==> src/rtl/ctrl_pkg.sv <==
// Shared definitions for the iteration controller: state encoding and
// default counter sizing.
package ctrl_pkg;

  localparam int unsigned ITER_W_DEF   = 8;
  localparam int unsigned MAX_ITER_DEF = 16;

  typedef enum logic [2:0] {
    ST_IDLE    = 3'd0,
    ST_LOAD_IN = 3'd1,
    ST_INIT    = 3'd2,
    ST_MUL     = 3'd3,
    ST_RES     = 3'd4,
    ST_ACT     = 3'd5,
    ST_DONE    = 3'd6
  } state_e;

endpackage

==> src/rtl/iter_counter.sv <==
// Pass counter for the iteration controller: clear at run start, count
// completed passes, and flag when the next increment reaches the limit.
module iter_counter
  import ctrl_pkg::*;
#(
  parameter int unsigned ITER_W   = ITER_W_DEF,
  parameter int unsigned MAX_ITER = MAX_ITER_DEF
) (
  input  logic              clk,
  input  logic              rst,
  input  logic              clr,
  input  logic              inc,
  output logic [ITER_W-1:0] cnt,
  output logic              last
);

  localparam logic [ITER_W-1:0] LAST_CNT = ITER_W'(MAX_ITER - 1);

  logic [ITER_W-1:0] cnt_q;
  logic [ITER_W-1:0] cnt_d;

  always_comb begin
    cnt_d = cnt_q;
    if (clr) begin
      cnt_d = '0;
    end else if (inc) begin
      cnt_d = cnt_q + 1'b1;
    end
  end

  always_ff @(posedge clk) begin
    if (rst) begin
      cnt_q <= '0;
    end else begin
      cnt_q <= cnt_d;
    end
  end

  assign cnt  = cnt_q;
  // The current pass is the last one allowed when its increment hits MAX_ITER.
  assign last = (cnt_q == LAST_CNT);

endmodule

==> src/rtl/iter_controller.sv <==
// Sequencer for an iterative datapath: LOAD_IN, INIT, then repeated
// MUL/RES/ACT passes until convergence or the iteration limit.
module iter_controller
  import ctrl_pkg::*;
#(
  parameter int unsigned ITER_W   = ITER_W_DEF,
  parameter int unsigned MAX_ITER = MAX_ITER_DEF
) (
  input  logic              clk,
  input  logic              rst,
  input  logic              start,
  input  logic              abort,
  input  logic              done_in,
  output logic              ld_in,
  output logic              ld_init,
  output logic              ld_mul,
  output logic              ld_res,
  output logic              ld_act,
  output logic              busy,
  output logic              finished,
  output logic              timeout,
  output logic [ITER_W-1:0] iter_cnt
);

  state_e state_q;
  state_e state_d;
  logic   timeout_q;
  logic   timeout_d;
  logic   cnt_clr;
  logic   cnt_inc;
  logic   cnt_last;

  iter_counter #(
    .ITER_W  (ITER_W),
    .MAX_ITER(MAX_ITER)
  ) u_iter_counter (
    .clk (clk),
    .rst (rst),
    .clr (cnt_clr),
    .inc (cnt_inc),
    .cnt (iter_cnt),
    .last(cnt_last)
  );

  always_comb begin
    state_d   = state_q;
    timeout_d = timeout_q;
    cnt_clr   = 1'b0;
    cnt_inc   = 1'b0;
    case (state_q)
      ST_IDLE, ST_DONE: begin
        if (start) begin
          state_d   = ST_LOAD_IN;
          timeout_d = 1'b0;
          cnt_clr   = 1'b1;
        end
      end
      ST_LOAD_IN: state_d = ST_INIT;
      ST_INIT:    state_d = ST_MUL;
      ST_MUL:     state_d = ST_RES;
      ST_RES:     state_d = ST_ACT;
      ST_ACT: begin
        cnt_inc = 1'b1;
        if (done_in) begin
          state_d = ST_DONE;
        end else if (cnt_last) begin
          state_d   = ST_DONE;
          timeout_d = 1'b1;
        end else begin
          state_d = ST_MUL;
        end
      end
      default: state_d = ST_IDLE;
    endcase
    // Abort cancels every pending update so counter and timeout keep their values.
    if (abort) begin
      state_d   = ST_IDLE;
      timeout_d = timeout_q;
      cnt_clr   = 1'b0;
      cnt_inc   = 1'b0;
    end
  end

  always_ff @(posedge clk) begin
    if (rst) begin
      state_q   <= ST_IDLE;
      timeout_q <= 1'b0;
    end else begin
      state_q   <= state_d;
      timeout_q <= timeout_d;
    end
  end

  always_comb begin
    ld_in    = 1'b0;
    ld_init  = 1'b0;
    ld_mul   = 1'b0;
    ld_res   = 1'b0;
    ld_act   = 1'b0;
    busy     = 1'b0;
    finished = 1'b0;
    case (state_q)
      ST_LOAD_IN: begin ld_in   = 1'b1; busy = 1'b1; end
      ST_INIT:    begin ld_init = 1'b1; busy = 1'b1; end
      ST_MUL:     begin ld_mul  = 1'b1; busy = 1'b1; end
      ST_RES:     begin ld_res  = 1'b1; busy = 1'b1; end
      ST_ACT:     begin ld_act  = 1'b1; busy = 1'b1; end
      ST_DONE:    finished = 1'b1;
      default:    ;
    endcase
  end

  assign timeout = timeout_q;

endmodule
==> config.mk <==
export PLATFORM = ihp-sg13g2
export DESIGN_NAME = iter_controller
export DESIGN_NICKNAME = d
export VERILOG_FILES = /design/src/rtl/ctrl_pkg.sv /design/src/rtl/iter_counter.sv /design/src/rtl/iter_controller.sv
export SDC_FILE = /design/constraint.sdc
export NUM_CORES = 1
export LEC_CHECK = 0
export ABC_AREA = 1
export BUFFER_PORTS_ARGS = -buffer_cell sg13g2_buf_4
export CORE_AREA = 35 35 98 101
export DETAILED_ROUTE_END_ITERATION = 16
export DIE_AREA = 0 0 133 136
export PLACE_DENSITY = 0.5
export SLEW_MARGIN = 10
export SYNTH_ARGS = -nofsm -noshare
export SYNTH_HDL_FRONTEND = slang
export SYNTH_SLANG_ARGS = --single-unit
==> constraint.sdc <==
create_clock -name clk -period 1.4 [get_ports clk]
set_input_delay 0.35 -clock clk [delete_from_list [all_inputs] [get_ports clk]]
set_output_delay 0.35 -clock clk [all_outputs]
set_load 0.03 [all_outputs]
==> Yosys cells after proc, flatten, opt, wreduce, memory -nomap -nowiden <==
Cells that the tools add are included.
W data, S select, Z words.
{ "classes": {"n_eq_ne": 10, "n_addsub": 1, "reduce_logical": 7, "n_mux": 19, "bitwise": 1} }
{ "op_table": {"columns": ["operator", "count"], "rows": [
  ["$pmux W3 S6", 1],
  ["$mux W1", 14],
  ["$eq A3 B3 Y1 const B", 3],
  ["$mux W3", 3],
  ["$add A8 B1 Y8 const B", 1],
  ["$eq A8 B4 Y1 const B", 1],
  ["$eq A3 B2 Y1 const B", 2],
  ["$ne A2 B2 Y1 const B", 3],
  ["$reduce_or A2 Y1", 3],
  ["$reduce_and A5 Y1", 1],
  ["$reduce_or A5 Y1", 1],
  ["$eq A3 B1 Y1 const B", 1],
  ["$logic_not A3 Y1", 1],
  ["$pmux W1 S2", 1],
  ["$reduce_bool A2 Y1", 1],
  ["$not A1 Y1", 1]
]} }
{ "word_totals": {"output_inout_bits": 16, "wordCells": 41, "in_bits": 5, "register_bits": 12} }

==> Depth between registers and ports, before layout <==
Gate-level depths: netlist (run 1).
{ "depth": {"ltp_word": 5, "depth_mapped": 8, "mapped_depth_nobuf": 8} }

==> By module <==
Synthesis (run 1) repeated with hierarchy kept, for this count alone.
{ "unflattened": {"hier_cells": 94, "hier_area_um2": 1262.8} }
{ "by_module_without_submodules": {"columns": ["module", "area_per_inst_um2", "n_inst", "seq_area_each_um2", "cells_each"], "rows": [
  ["iter_counter", 725.8, 1, 391.9, 48],
  ["iter_controller", 537.1, 1, 196.0, 46]
]} }

==> Least setup slack after synthesis (run 1) <==
OpenSTA, ideal clock, no wires.
{ "synth_path": {"path_kind": "in2reg", "from": "input port abort", "to": "register u_iter_counter.cnt_q[7] (netlist: u_iter_counter.cnt[7])", "setup_time_ns": 0.119, "n_path_buf": 0, "required_time_ns": 1.281, "path_slack_ns": 0.368, "stages": 6, "arrival_ns": 0.913, "cell_sequence": "inv_1 > nand3_1 > nor3_2 > nand3_1 > nand2b_2 > nor2b_2"} }
{ "synth_between": {"elab_chain_cells": 2, "elab_cells_between_ends": 3, "classes_between": "2 x mux; 1 x reduce/logical"} }
{ "synth_rtl": {"columns": ["element", "line_no", "rtl"], "rows": [
  ["start: declaration", "iter_controller.sv:12", "input logic abort,"],
  ["$mux W1", "iter_controller.sv:76", "if (abort) begin"],
  ["$reduce_or A2 Y1 (no line)", null, null],
  ["end signal: assignment", "iter_counter.sv:35", "cnt_q <= cnt_d;"],
  ["end: declaration", "iter_counter.sv:19", "logic [ITER_W-1:0] cnt_q;"]
]} }
Parallel ways exist; a longest one is shown, timed or not.
A chain may end at the register's enable or synchronous reset.

==> Worst setup path in the final report (run 1) <==
{ "layout_path": {"from": "register state_q[0]", "to": "output port ld_mul"} }
{ "layout_between": {"elab_chain_cells": 2} }
{ "layout_rtl": {"columns": ["element", "line_no", "rtl"], "rows": [
  ["start: declaration", "iter_controller.sv:25", "state_e state_q;"],
  ["start signal: assignment", "iter_controller.sv:89", "state_q <= state_d;"],
  ["$eq A3 B2 Y1", "iter_controller.sv:102", "case (state_q)"],
  ["$mux W1", "iter_controller.sv:102", null],
  ["end: declaration", "iter_controller.sv:16", "output logic ld_mul,"]
]} }
No other way between the ends.

==> results.md, run 1 <==
- Post_cts resized: 0
- Fillers: 260
- Reg area: 588 um2
- Chip Width: 133 um
- Routability Congestion: 0.471
- Max-cap viol count: 0
- First-pass GRT wire length: 3970 um
- TritonCTS clock tree: built
- Synthesis Warnings: 1
- Final ANT Viol Nets: 0
- Sw power: 0.0958 mW
- Max clock buf depth: 2
- Peak VDD IR: 0.00135 V
- Placed cells: 125
- Area after DPL: 1620 um2
- Power consumption: 0.618 mW
- Worst setup path class: register to output pin
- Design area: 1640 um2
- Full die area: 18100 um2
- Cts bufs inserted: 3
- Post-CTS setup buffers: 0
- Share of total power in the clock network: 17.9%
- Commonest non-fill, non-tap cell in the layout: nor2_1
- Largest net degree at the start of global routing: 8
- Global-route track usage on Metal3: 3.21%
- Setup tns final: 0 ns
- Req. time, crit path: 1.05 ns
- Initial DRC count: 39
- Core Rows: 16
- Grt total ovfl: 0
- #FFs+latches synth: 12
- Core ar.: 3800 um2
- Metal4 wire length: 0 um
- H-tree levels: 1
- DPL Wire Length: 2260 um
- Syn avg cell area: 13.3 um2
- Metal2 WL: 1560 um
- Static Leak: 138 nW
- Later-pin clock latency in the skew report: 0.16 ns
- Post-Layout Cell Count: 128
- CTS root buffer: buf_2
- DRC: 0
- Synthesized area: 1250 um2
- Final hold vios: 0
- Power Density: 376 nW/um2
- Pins over their fanout limit: 0
- Comb pwr share: 6.9%
- Cells after synthesis: 94
- Clock Skew: 0.00347 ns
- Multi-input gate area: 573 um2
- Worst setup EP type: output pin
- CTS Sinks: 12
- Starting density of the core: 32.8%
- Vias in the first global route: 618
- Port Buffers: 20
- Internal cell power: 0.522 mW
- Critical Path Start Type: register
- Part of the power in registers: 75.2%
- TAP cells: 0
- Layout Area Growth over Synthesis: 31.7%
- Data arrival, critical path: 0.92 ns
- Vias/cell: 4.52
- Sw Ratio: 15.5%
- Metal4 GRT Util: 0%
- WL final: 2610 um
- GR Util Metal2: 5.17%
- Routed Metal3 length: 1050 um
- Die Y: 136 um
- Layout cell share with drive strength beyond 1: 21.9%
- Nets: 135
- Initial antenna violation count: 0
- Fin. max-slew vios: 0
- Gr usage total: 2.04%
- # IOs: 21
- Hold-fix buffers at CTS: 0
- Yosys cell types: 20
- Final worst-path cycle share: 90.7%
- Most used DFF post-synth: dfrbpq_1
- Busiest grt layer: Metal2
- Post-DR wirelength/cell: 20.4 um
- Reg clk slew, reported paths: 0.07 ns
- Final Setup Violations: 0
- Fmax: 787 MHz
- Routed vias: 579
- Diode count: 0
- Run status: finished, final reports clean
- Worst slew margin: 92.5%
- Pre-antenna DRT Iters: 4
- Most frequent cells in the layout: nor2_1, buf_4, nand2_1
- Hold crit path type: register to register
- Sequential element share of the synthesized area: 47.1%
- RSZ-0062 raised after global routing: no
- Final Critical Period: 1.27 ns
- Slew @ Worst Pin: 0.188 ns
- CP Max Fanout: 7
[worst max-delay path: stages, from the launching register on]
cell and delay, ns:
dfrbpq_1 0.27, buf_1 0.12, inv_1 0.06, nor3_1 0.14, buf_4 0.16
[through the flow]
step	utilization [%]	hold WS [ns]	setup slack, ns
5_1_grt	43.2	0.303	0.0463
3_5_place_dp	42.5	0.301	0.172
3_3_place_gp	42.5	0.307	0.202
4_1_cts	43.2	0.307	0.124
6_report	43.2	0.312	0.130
2_1_floorplan	-	0.309	0.368
[state kept, by name (all words and copies together) (netlist names)]
signal              flops
timeout                 1
state_q                 3
u_iter_counter.cnt      8
[cell type report]
cell class | instances | share of cell area (%)
inverters | 12 | 4.30
tie cells | 12 | 5.30
multi-input cells | 68 | 34.9
clock buffers | 3 | 1.66
flip-flops and latches | 12 | 35.8
repair buffers | 21 | 18.1
[cell usage after synthesis (2+ instances only)]
master,count,area (um2)
nor2_1,21,152
nor3_1,12,109
a21oi_1,4,36.3
nand2_1,15,109
dfrbpq_1,12,588
and2_1,2,18.1
inv_1,11,59.9
nand3_1,4,36.3
nand2b_1,2,18.1
[final timing paths]
check,slack [ns],from,to,depth (start not counted)
hold / removal,0.31,timeout$_SDFFE_PP0P_,timeout$_SDFFE_PP0P_,2
setup / recovery,0.13,state_q[0]$_SDFFE_PP0P_,ld_mul,4
setup reg to reg,0.19,state_q[2]$_SDFFE_PP0P_,u_iter_counter.cnt[7]$_SDFFE_PP0P_,7
hold reg to reg,0.31,timeout$_SDFFE_PP0P_,timeout$_SDFFE_PP0P_,2
[logic make-up (layout without fill, tap and decap cells)]
logic type	after synthesis	after routing	synth area share (%)
DFF	12	12	47.1
other	1	12	0.581
buffers and inverters	13	36	6.40
and+or+nand+nor	63	63	42.3
AOI/OAI and AO/OA	5	5	3.63
[power groups by stage]
| stage | Clock [mW] | Combinational, mW | Sequential, mW |
|---|---|---|---|
| 2_1_floorplan | 0 | 0.0271 | 0.472 |
| 3_3_place_gp | 0 | 0.0433 | 0.474 |
| 3_5_place_dp | 0 | 0.0433 | 0.474 |
| 4_1_cts | 0.120 | 0.0434 | 0.463 |
| 5_1_grt | 0.129 | 0.0487 | 0.463 |
| 6_report | 0.111 | 0.0427 | 0.465 |
[layer usage]
layer	up-vias	share of wire (%)
Metal3	0	40
Metal4	0	0
Metal2	216	60
Metal5	-	0
Metal1	363	-
Note: power is estimated with default switching activity, not from simulation.
==> run 2, diff against run 1 <==
--- a/config.mk
+++ b/config.mk
@@ -11,6 +11,7 @@
 export DETAILED_ROUTE_END_ITERATION = 16
 export DIE_AREA = 0 0 133 136
 export PLACE_DENSITY = 0.5
+export REMOVE_ABC_BUFFERS = 1
 export SLEW_MARGIN = 10
 export SYNTH_ARGS = -nofsm -noshare
 export SYNTH_HDL_FRONTEND = slang
==> run 2 against run 1 <==
  * Clock-buffer cell count is the same
  * Largest cell class unchanged
  * Via count increased by 4.3%
  * Power shrank 0.26%
  * Combinational power is essentially flat
==> results.md, run 2 (synthesis gave the netlist of run 1 again) <==
- Hold crit path type: primary input to register
- Chip Width: 133 um (unchanged)
- Worst Hold Slack: 0.316 ns (+0.00369 ns)
- DPL Wire Length: 2240 um (-1.1%)
- Fmax: 821 MHz (+4.3%)
- Final hold vios: 0 (unchanged)
- Diode count: 0 (unchanged)
- Max clock buf depth: 2 (unchanged)
- Layout cell share with drive strength beyond 1: 21.9% (unchanged)
- Sw power: 0.0939 mW (-2.0%)
- CP Max Fanout: 7 (unchanged)
- First-pass GRT wire length: 4080 um (+2.5%)
- Worst setup EP type: output pin
- TritonCTS clock tree: built
- Final worst-path cycle share: 87.0% (-3.7 points)
- Nets: 135 (unchanged)
- Setup tns final: 0 ns (unchanged)
- Final ANT Viol Nets: 0 (unchanged)
- Part of the power in registers: 75.4% (+0.2 points)
- Worst slack, placed: 0.208 ns (+0.0358 ns)
- DRC: 0 (unchanged)
- Share of total power in the clock network: 17.7% (-0.2 points)
- Largest register FFs: 8 (unchanged)
- Static Leak: 136 nW (-1.7%)
- Pins over their fanout limit: 0 (unchanged)
- Later-pin clock latency in the skew report: 0.17 ns (about the same)
- CTS root buffer: buf_2
- Post-Layout Cell Count: 128 (unchanged)
- Placed cells: 125 (unchanged)
- Post-CTS setup buffers: 0 (unchanged)
- Post-DR wirelength/cell: 19.9 um (-2.4%)
- Peak VDD IR: 0.00262 V (+94%)
- Routability Congestion: 0.473 (+0.40%)
- Worst slew margin: 92.7% (+0.20 points)
- Req. time, crit path: 1.05 ns (about the same)
- Vias in the first global route: 665 (+7.6%)
- Grt total ovfl: 0 (unchanged)
- Final Critical Period: 1.22 ns (-0.0522 ns)
- Port Buffers: 20 (unchanged)
- Data arrival, critical path: 0.87 ns (-0.05 ns)
- Fin. max-slew vios: 0 (unchanged)
- Starting density of the core: 32.8% (unchanged)
- Internal cell power: 0.522 mW (about the same)
- Critical Path Start Type: register
- H-tree levels: 1 (unchanged)
- Core Rows: 16 (unchanged)
- Run status: finished, final reports clean
- Clock Skew: 0.00396 ns (+0.000494 ns)
- Core ar.: 3800 um2 (unchanged)
- Max incr delay on CP: 0.29 ns (+0.02 ns)
- CTS Sinks: 12 (unchanged)
- Max-cap viol count: 0 (unchanged)
- Final Setup Violations: 0 (unchanged)
- Vias/cell: 4.72 (+4.3%)
- Pre-antenna DRT Iters: 4 (unchanged)
- Layout Area Growth over Synthesis: 31.7% (unchanged)
- Cell family with most CP delay: flip-flops
- Comb pwr share: 6.9% (about the same)
- Slew @ Worst Pin: 0.183 ns (-0.00494 ns)
- Routed vias: 604 (+4.3%)
- Largest net degree at the start of global routing: 8 (unchanged)
- Worst setup path class: register to output pin
- Buf/Inv on CP: 2 (-1)
- Commonest non-fill, non-tap cell in the layout: nor2_1
- Worst path slowest cell: dfrbpq_1
- RSZ-0062 raised after global routing: no
- Initial DRC count: 19 (-51%)
- Hold-fix buffers at CTS: 0 (unchanged)
- Cts bufs inserted: 3 (unchanged)
- Power Density: 375 nW/um2 (-0.26%)
- Setup ws final: 0.182 ns (+0.0522 ns)
- Crit-path cells: inv_4 -> nor2_2 -> nor2_1 -> o21ai_1 -> buf_4
- Reg clk slew, reported paths: 0.07 ns (about the same)
- Gr usage total: 2.09% (+0.050 points)
- # IOs: 21 (unchanged)
- Die Y: 136 um (unchanged)
- Power consumption: 0.616 mW (-0.26%)
- Full die area: 18100 um2 (unchanged)
- Most frequent cells in the layout: nor2_1, buf_4, nand2_1
- Post_cts resized: 0 (unchanged)
- TAP cells: 0 (unchanged)
- Sw Ratio: 15.2% (-0.27 points)
- WL final: 2540 um (-2.4%)
- Initial antenna violation count: 0 (unchanged)
==> run 2: cell counts in the layout (fill, tap and decap cells not counted) <==
No cell type changed its count.
==> run 2: final cells by class <==
type	instances	area (um2)
fill	271	2160
multi-input combinational	68	573
timing repair buffer	21	298
inverter	12	70.8
sequential	12	588
tie	12	87.1
clock buffer	3	27.2
==> run 2: path summary, 6_finish.rpt <==
path / startpoint / end / slack [ns] / cells past startpoint
setup / recovery: state_q[2]$_SDFFE_PP0P_ / busy / 0.18 / 5
hold / removal: rst / timeout$_SDFFE_PP0P_ / 0.32 / 2
setup reg to reg: state_q[2]$_SDFFE_PP0P_ / u_iter_counter.cnt[7]$_SDFFE_PP0P_ / 0.23 / 7
hold reg to reg: timeout$_SDFFE_PP0P_ / timeout$_SDFFE_PP0P_ / 0.32 / 2
==> run 2: stage by stage <==
stage	area, um2	utilization (%)
after CTS	1640	43.2
final	1640	43.2
after floorplan	1320	-
after global routing	1640	43.2
after detailed placement	1620	42.5
after global placement	1620	42.5
==> run 2: power by group through the flow <==
stage / sequential, mW / clock, mW / combinational [mW]
5_1_grt: 0.463 / 0.129 / 0.0490
2_1_floorplan: 0.474 / 0 / 0.0249
3_5_place_dp: 0.474 / 0 / 0.0433
4_1_cts: 0.463 / 0.121 / 0.0435
3_3_place_gp: 0.474 / 0 / 0.0435
6_report: 0.465 / 0.109 / 0.0428
==> run 2: routing by layer <==
layer	track usage (%)	wire [um]	vias up
Metal1	-	-	363
Metal2	5.17	1430	239
Metal5	0	0	-
Metal3	3.38	1110	2
Metal4	0	2	0
==> run 3, diff against run 2 <==
--- a/config.mk
+++ b/config.mk
@@ -5,12 +5,13 @@
 export SDC_FILE = /design/constraint.sdc
 export NUM_CORES = 1
 export LEC_CHECK = 0
-export ABC_AREA = 1
 export BUFFER_PORTS_ARGS = -buffer_cell sg13g2_buf_4
+export CELL_PAD_IN_SITES_DETAIL_PLACEMENT = 0
+export CELL_PAD_IN_SITES_GLOBAL_PLACEMENT = 1
 export CORE_AREA = 35 35 98 101
 export DETAILED_ROUTE_END_ITERATION = 16
 export DIE_AREA = 0 0 133 136
-export PLACE_DENSITY = 0.5
+export PLACE_DENSITY = 0.64
 export REMOVE_ABC_BUFFERS = 1
 export SLEW_MARGIN = 10
 export SYNTH_ARGS = -nofsm -noshare
==> run 3 against run 2 <==
  * Clock skew is 0.0022 ns lower
  * Cell area increased by 1.1%
  * Worst setup slack got worse by 0.039 ns
  * Core utilization grew 0.48 points
  * Synthesized cell count decreased by 9.6%
  * Register-to-register slack gained 0.13 ns
  * Non-clock buffer count increased by 5
  * Flip-flop and latch count unchanged
  * Critical endpoint is now ld_in
  * Largest cell class is now multi-input combinational cells
==> results.md, run 3 <==
- Run status: finished, final reports clean
- # IOs: 21 (unchanged)
- RSZ-0062 raised after global routing: no
- Yosys cell types: 21 (+5.0%)
- Clock Skew: 0.00175 ns (-0.00221 ns)
- H-tree levels: 1 (unchanged)
- Commonest non-fill, non-tap cell in the layout: buf_4
- Largest register FFs: 8 (unchanged)
- Layout Area Growth over Synthesis: 27.4%
- Post_cts resized: 0 (unchanged)
- Hold-fix buffers at CTS: 0 (unchanged)
- Hold depth: 2 (unchanged)
- Largest net degree at the start of global routing: 8 (unchanged)
- Most used DFF post-synth: dfrbpq_1
- Full die area: 18100 um2 (unchanged)
- Share of Yosys cell area claimed by the top area cell type: 45.1% (-2.0 points)
- Post-synthesis simple-gate area fraction: 31.7% (-11 points)
- Static Leak: 137 nW (+0.64%)
- Cell family with most CP delay: buffers and inverters
- Ranking of synthesized cells by area: dfrbpq_1, xnor2_1, nor2_1, nor4_1, nor3_1
- Final hold vios: 0 (unchanged)
- Worst R2R Start: u_iter_counter.cnt[0]$_SDFFE_PP0P_
- Fmax: 795 MHz (-3.1%)
- Gr usage total: 2.10% (+0.011 points)
- Compound-Gate Fraction of Synth Area: 4.87% (+1.2 points)
- CTS root buffer: buf_2
- CTS Sinks: 12 (unchanged)
- Crit path launch: state_q[0]$_SDFFE_PP0P_
- Worst slew margin: 90.2% (-2.5 points)
- Critical Path Start Type: register
- Post-CTS setup buffers: 0 (unchanged)
- Routability Congestion: 0.462 (-2.5%)
- Final Critical Period: 1.26 ns (+0.0389 ns)
- TritonCTS clock tree: built
- R2R Setup Slk: 0.36 ns (+0.13 ns)
- Reg2reg path depth: 4 (-3)
- Pre-antenna DRT Iters: 4 (unchanged)
- Power Density: 368 nW/um2 (-1.9%)
- Worst setup EP type: output pin
- Later-pin clock latency in the skew report: 0.16 ns (about the same)
- Fillers: 260 (-4.1%)
- Core ar.: 3800 um2 (unchanged)
- Nets: 127 (-5.9%)
- Post-DR wirelength/cell: 22.7 um (+14%)
- Synth cell count leaders: dfrbpq_1, nor2_1, xnor2_1, nor3_1, nor4_1
- Main combinational cell family by area after synthesis: simple AND/OR/NAND/NOR gates
- Sequential element share of the synthesized area: 45.1% (-2.0 points)
- Xor/xnor cell area share of the yosys netlist: 8.90% (+8.9 points)
- DRC: 0 (unchanged)
- Core Rows: 16 (unchanged)
- Req. time, crit path: 1.05 ns (about the same)
- Max clock buf depth: 2 (unchanged)
- Hold Startpoint: timeout$_SDFFE_PP0P_
- Pins over their fanout limit: 0 (unchanged)
- Initial DRC count: 27 (+8)
- Fin. max-slew vios: 0 (unchanged)
- Vias/cell: 5.13 (+8.8%)
- Initial antenna violation count: 0 (unchanged)
- Placed cells: 117 (-6.4%)
- Worst Hold Slack: 0.311 ns (-0.00413 ns)
- Cell count along the critical path: 4 (-1)
- Data arrival, critical path: 0.91 ns (+0.04 ns)
- DPL Wire Length: 2330 um (+4.1%)
- Buf/Inv on CP: 3 (+1)
- Most frequent cells in the layout: buf_4, nor2_1, dfrbpq_1, tiehi, xnor2_1
- Crit-path cells: buf_1 -> inv_1 -> nor3_1 -> buf_4
- Die Y: 136 um (unchanged)
- Slew @ Worst Pin: 0.246 ns (+0.0627 ns)
- End of the worst hold path: timeout$_SDFFE_PP0P_
- Reg clk slew, reported paths: 0.07 ns (about the same)
- Worst path slowest cell: dfrbpq_1
- Hold crit path type: register to register
- Proportion of synthesized area in mux cells: 0% (unchanged)
- Cts bufs inserted: 3 (unchanged)
- WL final: 2720 um (+6.9%)
- Max incr delay on CP: 0.22 ns (-0.07 ns)
- Final Setup Violations: 0 (unchanged)
- Port Buffers: 20 (unchanged)
- Diode count: 0 (unchanged)
- Cells after synthesis: 85 (-9.6%)
- Starting density of the core: 34.3% (+1.5 points)
- CP Max Fanout: 7 (unchanged)
- Worst setup path class: register to output pin
- Reg-to-reg endpoint: u_iter_counter.cnt[6]$_SDFFE_PP0P_
- First-pass GRT wire length: 4160 um (+2.1%)
- Chip Width: 133 um (unchanged)
- Vias in the first global route: 641 (-3.6%)
- Routed vias: 616 (+2.0%)
- TAP cells: 0 (unchanged)
- Post-Layout Cell Count: 120 (-6.3%)
- #FFs+latches synth: 12 (unchanged)
- Peak VDD IR: 0.00216 V (-18%)
- Setup tns final: 0 ns (unchanged)
- Syn avg cell area: 15.3 um2 (+16%)
- Synthesized area: 1300 um2 (+4.5%)
- Layout cell share with drive strength beyond 1: 19.2% (-2.7 points)
- Synthesis Warnings: 1 (unchanged)
- Max-cap viol count: 0 (unchanged)
- Final ANT Viol Nets: 0 (unchanged)
- Cell taking the most area after synthesis: dfrbpq_1
- Grt total ovfl: 0 (unchanged)
- Final worst-path cycle share: 89.8% (+2.8 points)
[run 3: changes by cell type in the layout (fill, tap and decap cells not counted), moves of 2 or more]
cell | before | now
nor4_1 | 1 | 7
nor2_1 | 21 | 12
nor2b_1 | 1 | 4
and3_1 | 0 | 2
buf_1 | 1 | 6
nand2_1 | 15 | 4
nor3_1 | 12 | 7
inv_1 | 11 | 6
xnor2_1 | 0 | 8
o21ai_1 | 1 | 4
[run 3: stage by stage]
step	power (mW)	util (%)	cell area, um2	setup WS, ns
6_report	0.612	43.7	1660	0.143
5_1_grt	0.633	43.7	1660	0.0524
4_1_cts	0.619	43.7	1660	0.124
3_5_place_dp	0.512	43.0	1630	0.312
3_3_place_gp	0.512	43.0	1630	0.330
2_1_floorplan	0.491	-	1300	0.351
[run 3: area by class of cell]
type | count | area, um2 | area share, %
flip-flops and latches | 12 | 588 | 35.4
inverters | 6 | 32.7 | 1.97
repair buffers | 26 | 334 | 20.1
tie cells | 12 | 87.1 | 5.24
clock buffers | 3 | 27.2 | 1.64
multi-input cells | 61 | 593 | 35.7
[run 3: kinds of logic (layout without fill, tap and decap cells)]
group / after synthesis / count (layout)
and+or+nand+nor: 46 / 46
DFF: 12 / 12
buffers and inverters: 11 / 35
xor gates and xnor gates: 8 / 8
AOI/OAI and AO/OA: 7 / 7
other: 1 / 12
[run 3: where the power goes]
part	internal [mW]	switching [mW]
Sequential	0.462	0.00105
Combinational	0.0163	0.0235
Clock	0.0429	0.0663
[run 3: worst reg2reg max path: cells and delay by family, from the launching register on]
kind | cells | stage delay, ns
XOR/XNOR | 1 | 0.14
AND/OR/NAND/NOR | 3 | 0.54
flip-flops | 1 | 0.26
[run 3: worst max path at each step]
stage | slack, ns | endpoint
6_report | 0.14 | ld_in
5_1_grt | 0.05 | ld_in
3_3_place_gp | 0.33 | ld_in
2_1_floorplan | 0.35 | ld_act
3_5_place_dp | 0.31 | u_iter_counter.cnt[3]$_SDFFE_PP0P_
4_1_cts | 0.12 | ld_in
[run 3: routing by layer]
| metal | routed length, um | GRT usage [%] |
|---|---|---|
| Metal5 | 0 | 0 |
| Metal4 | 6 | 0 |
| Metal3 | 1210 | 3.54 |
| Metal2 | 1500 | 5.02 |
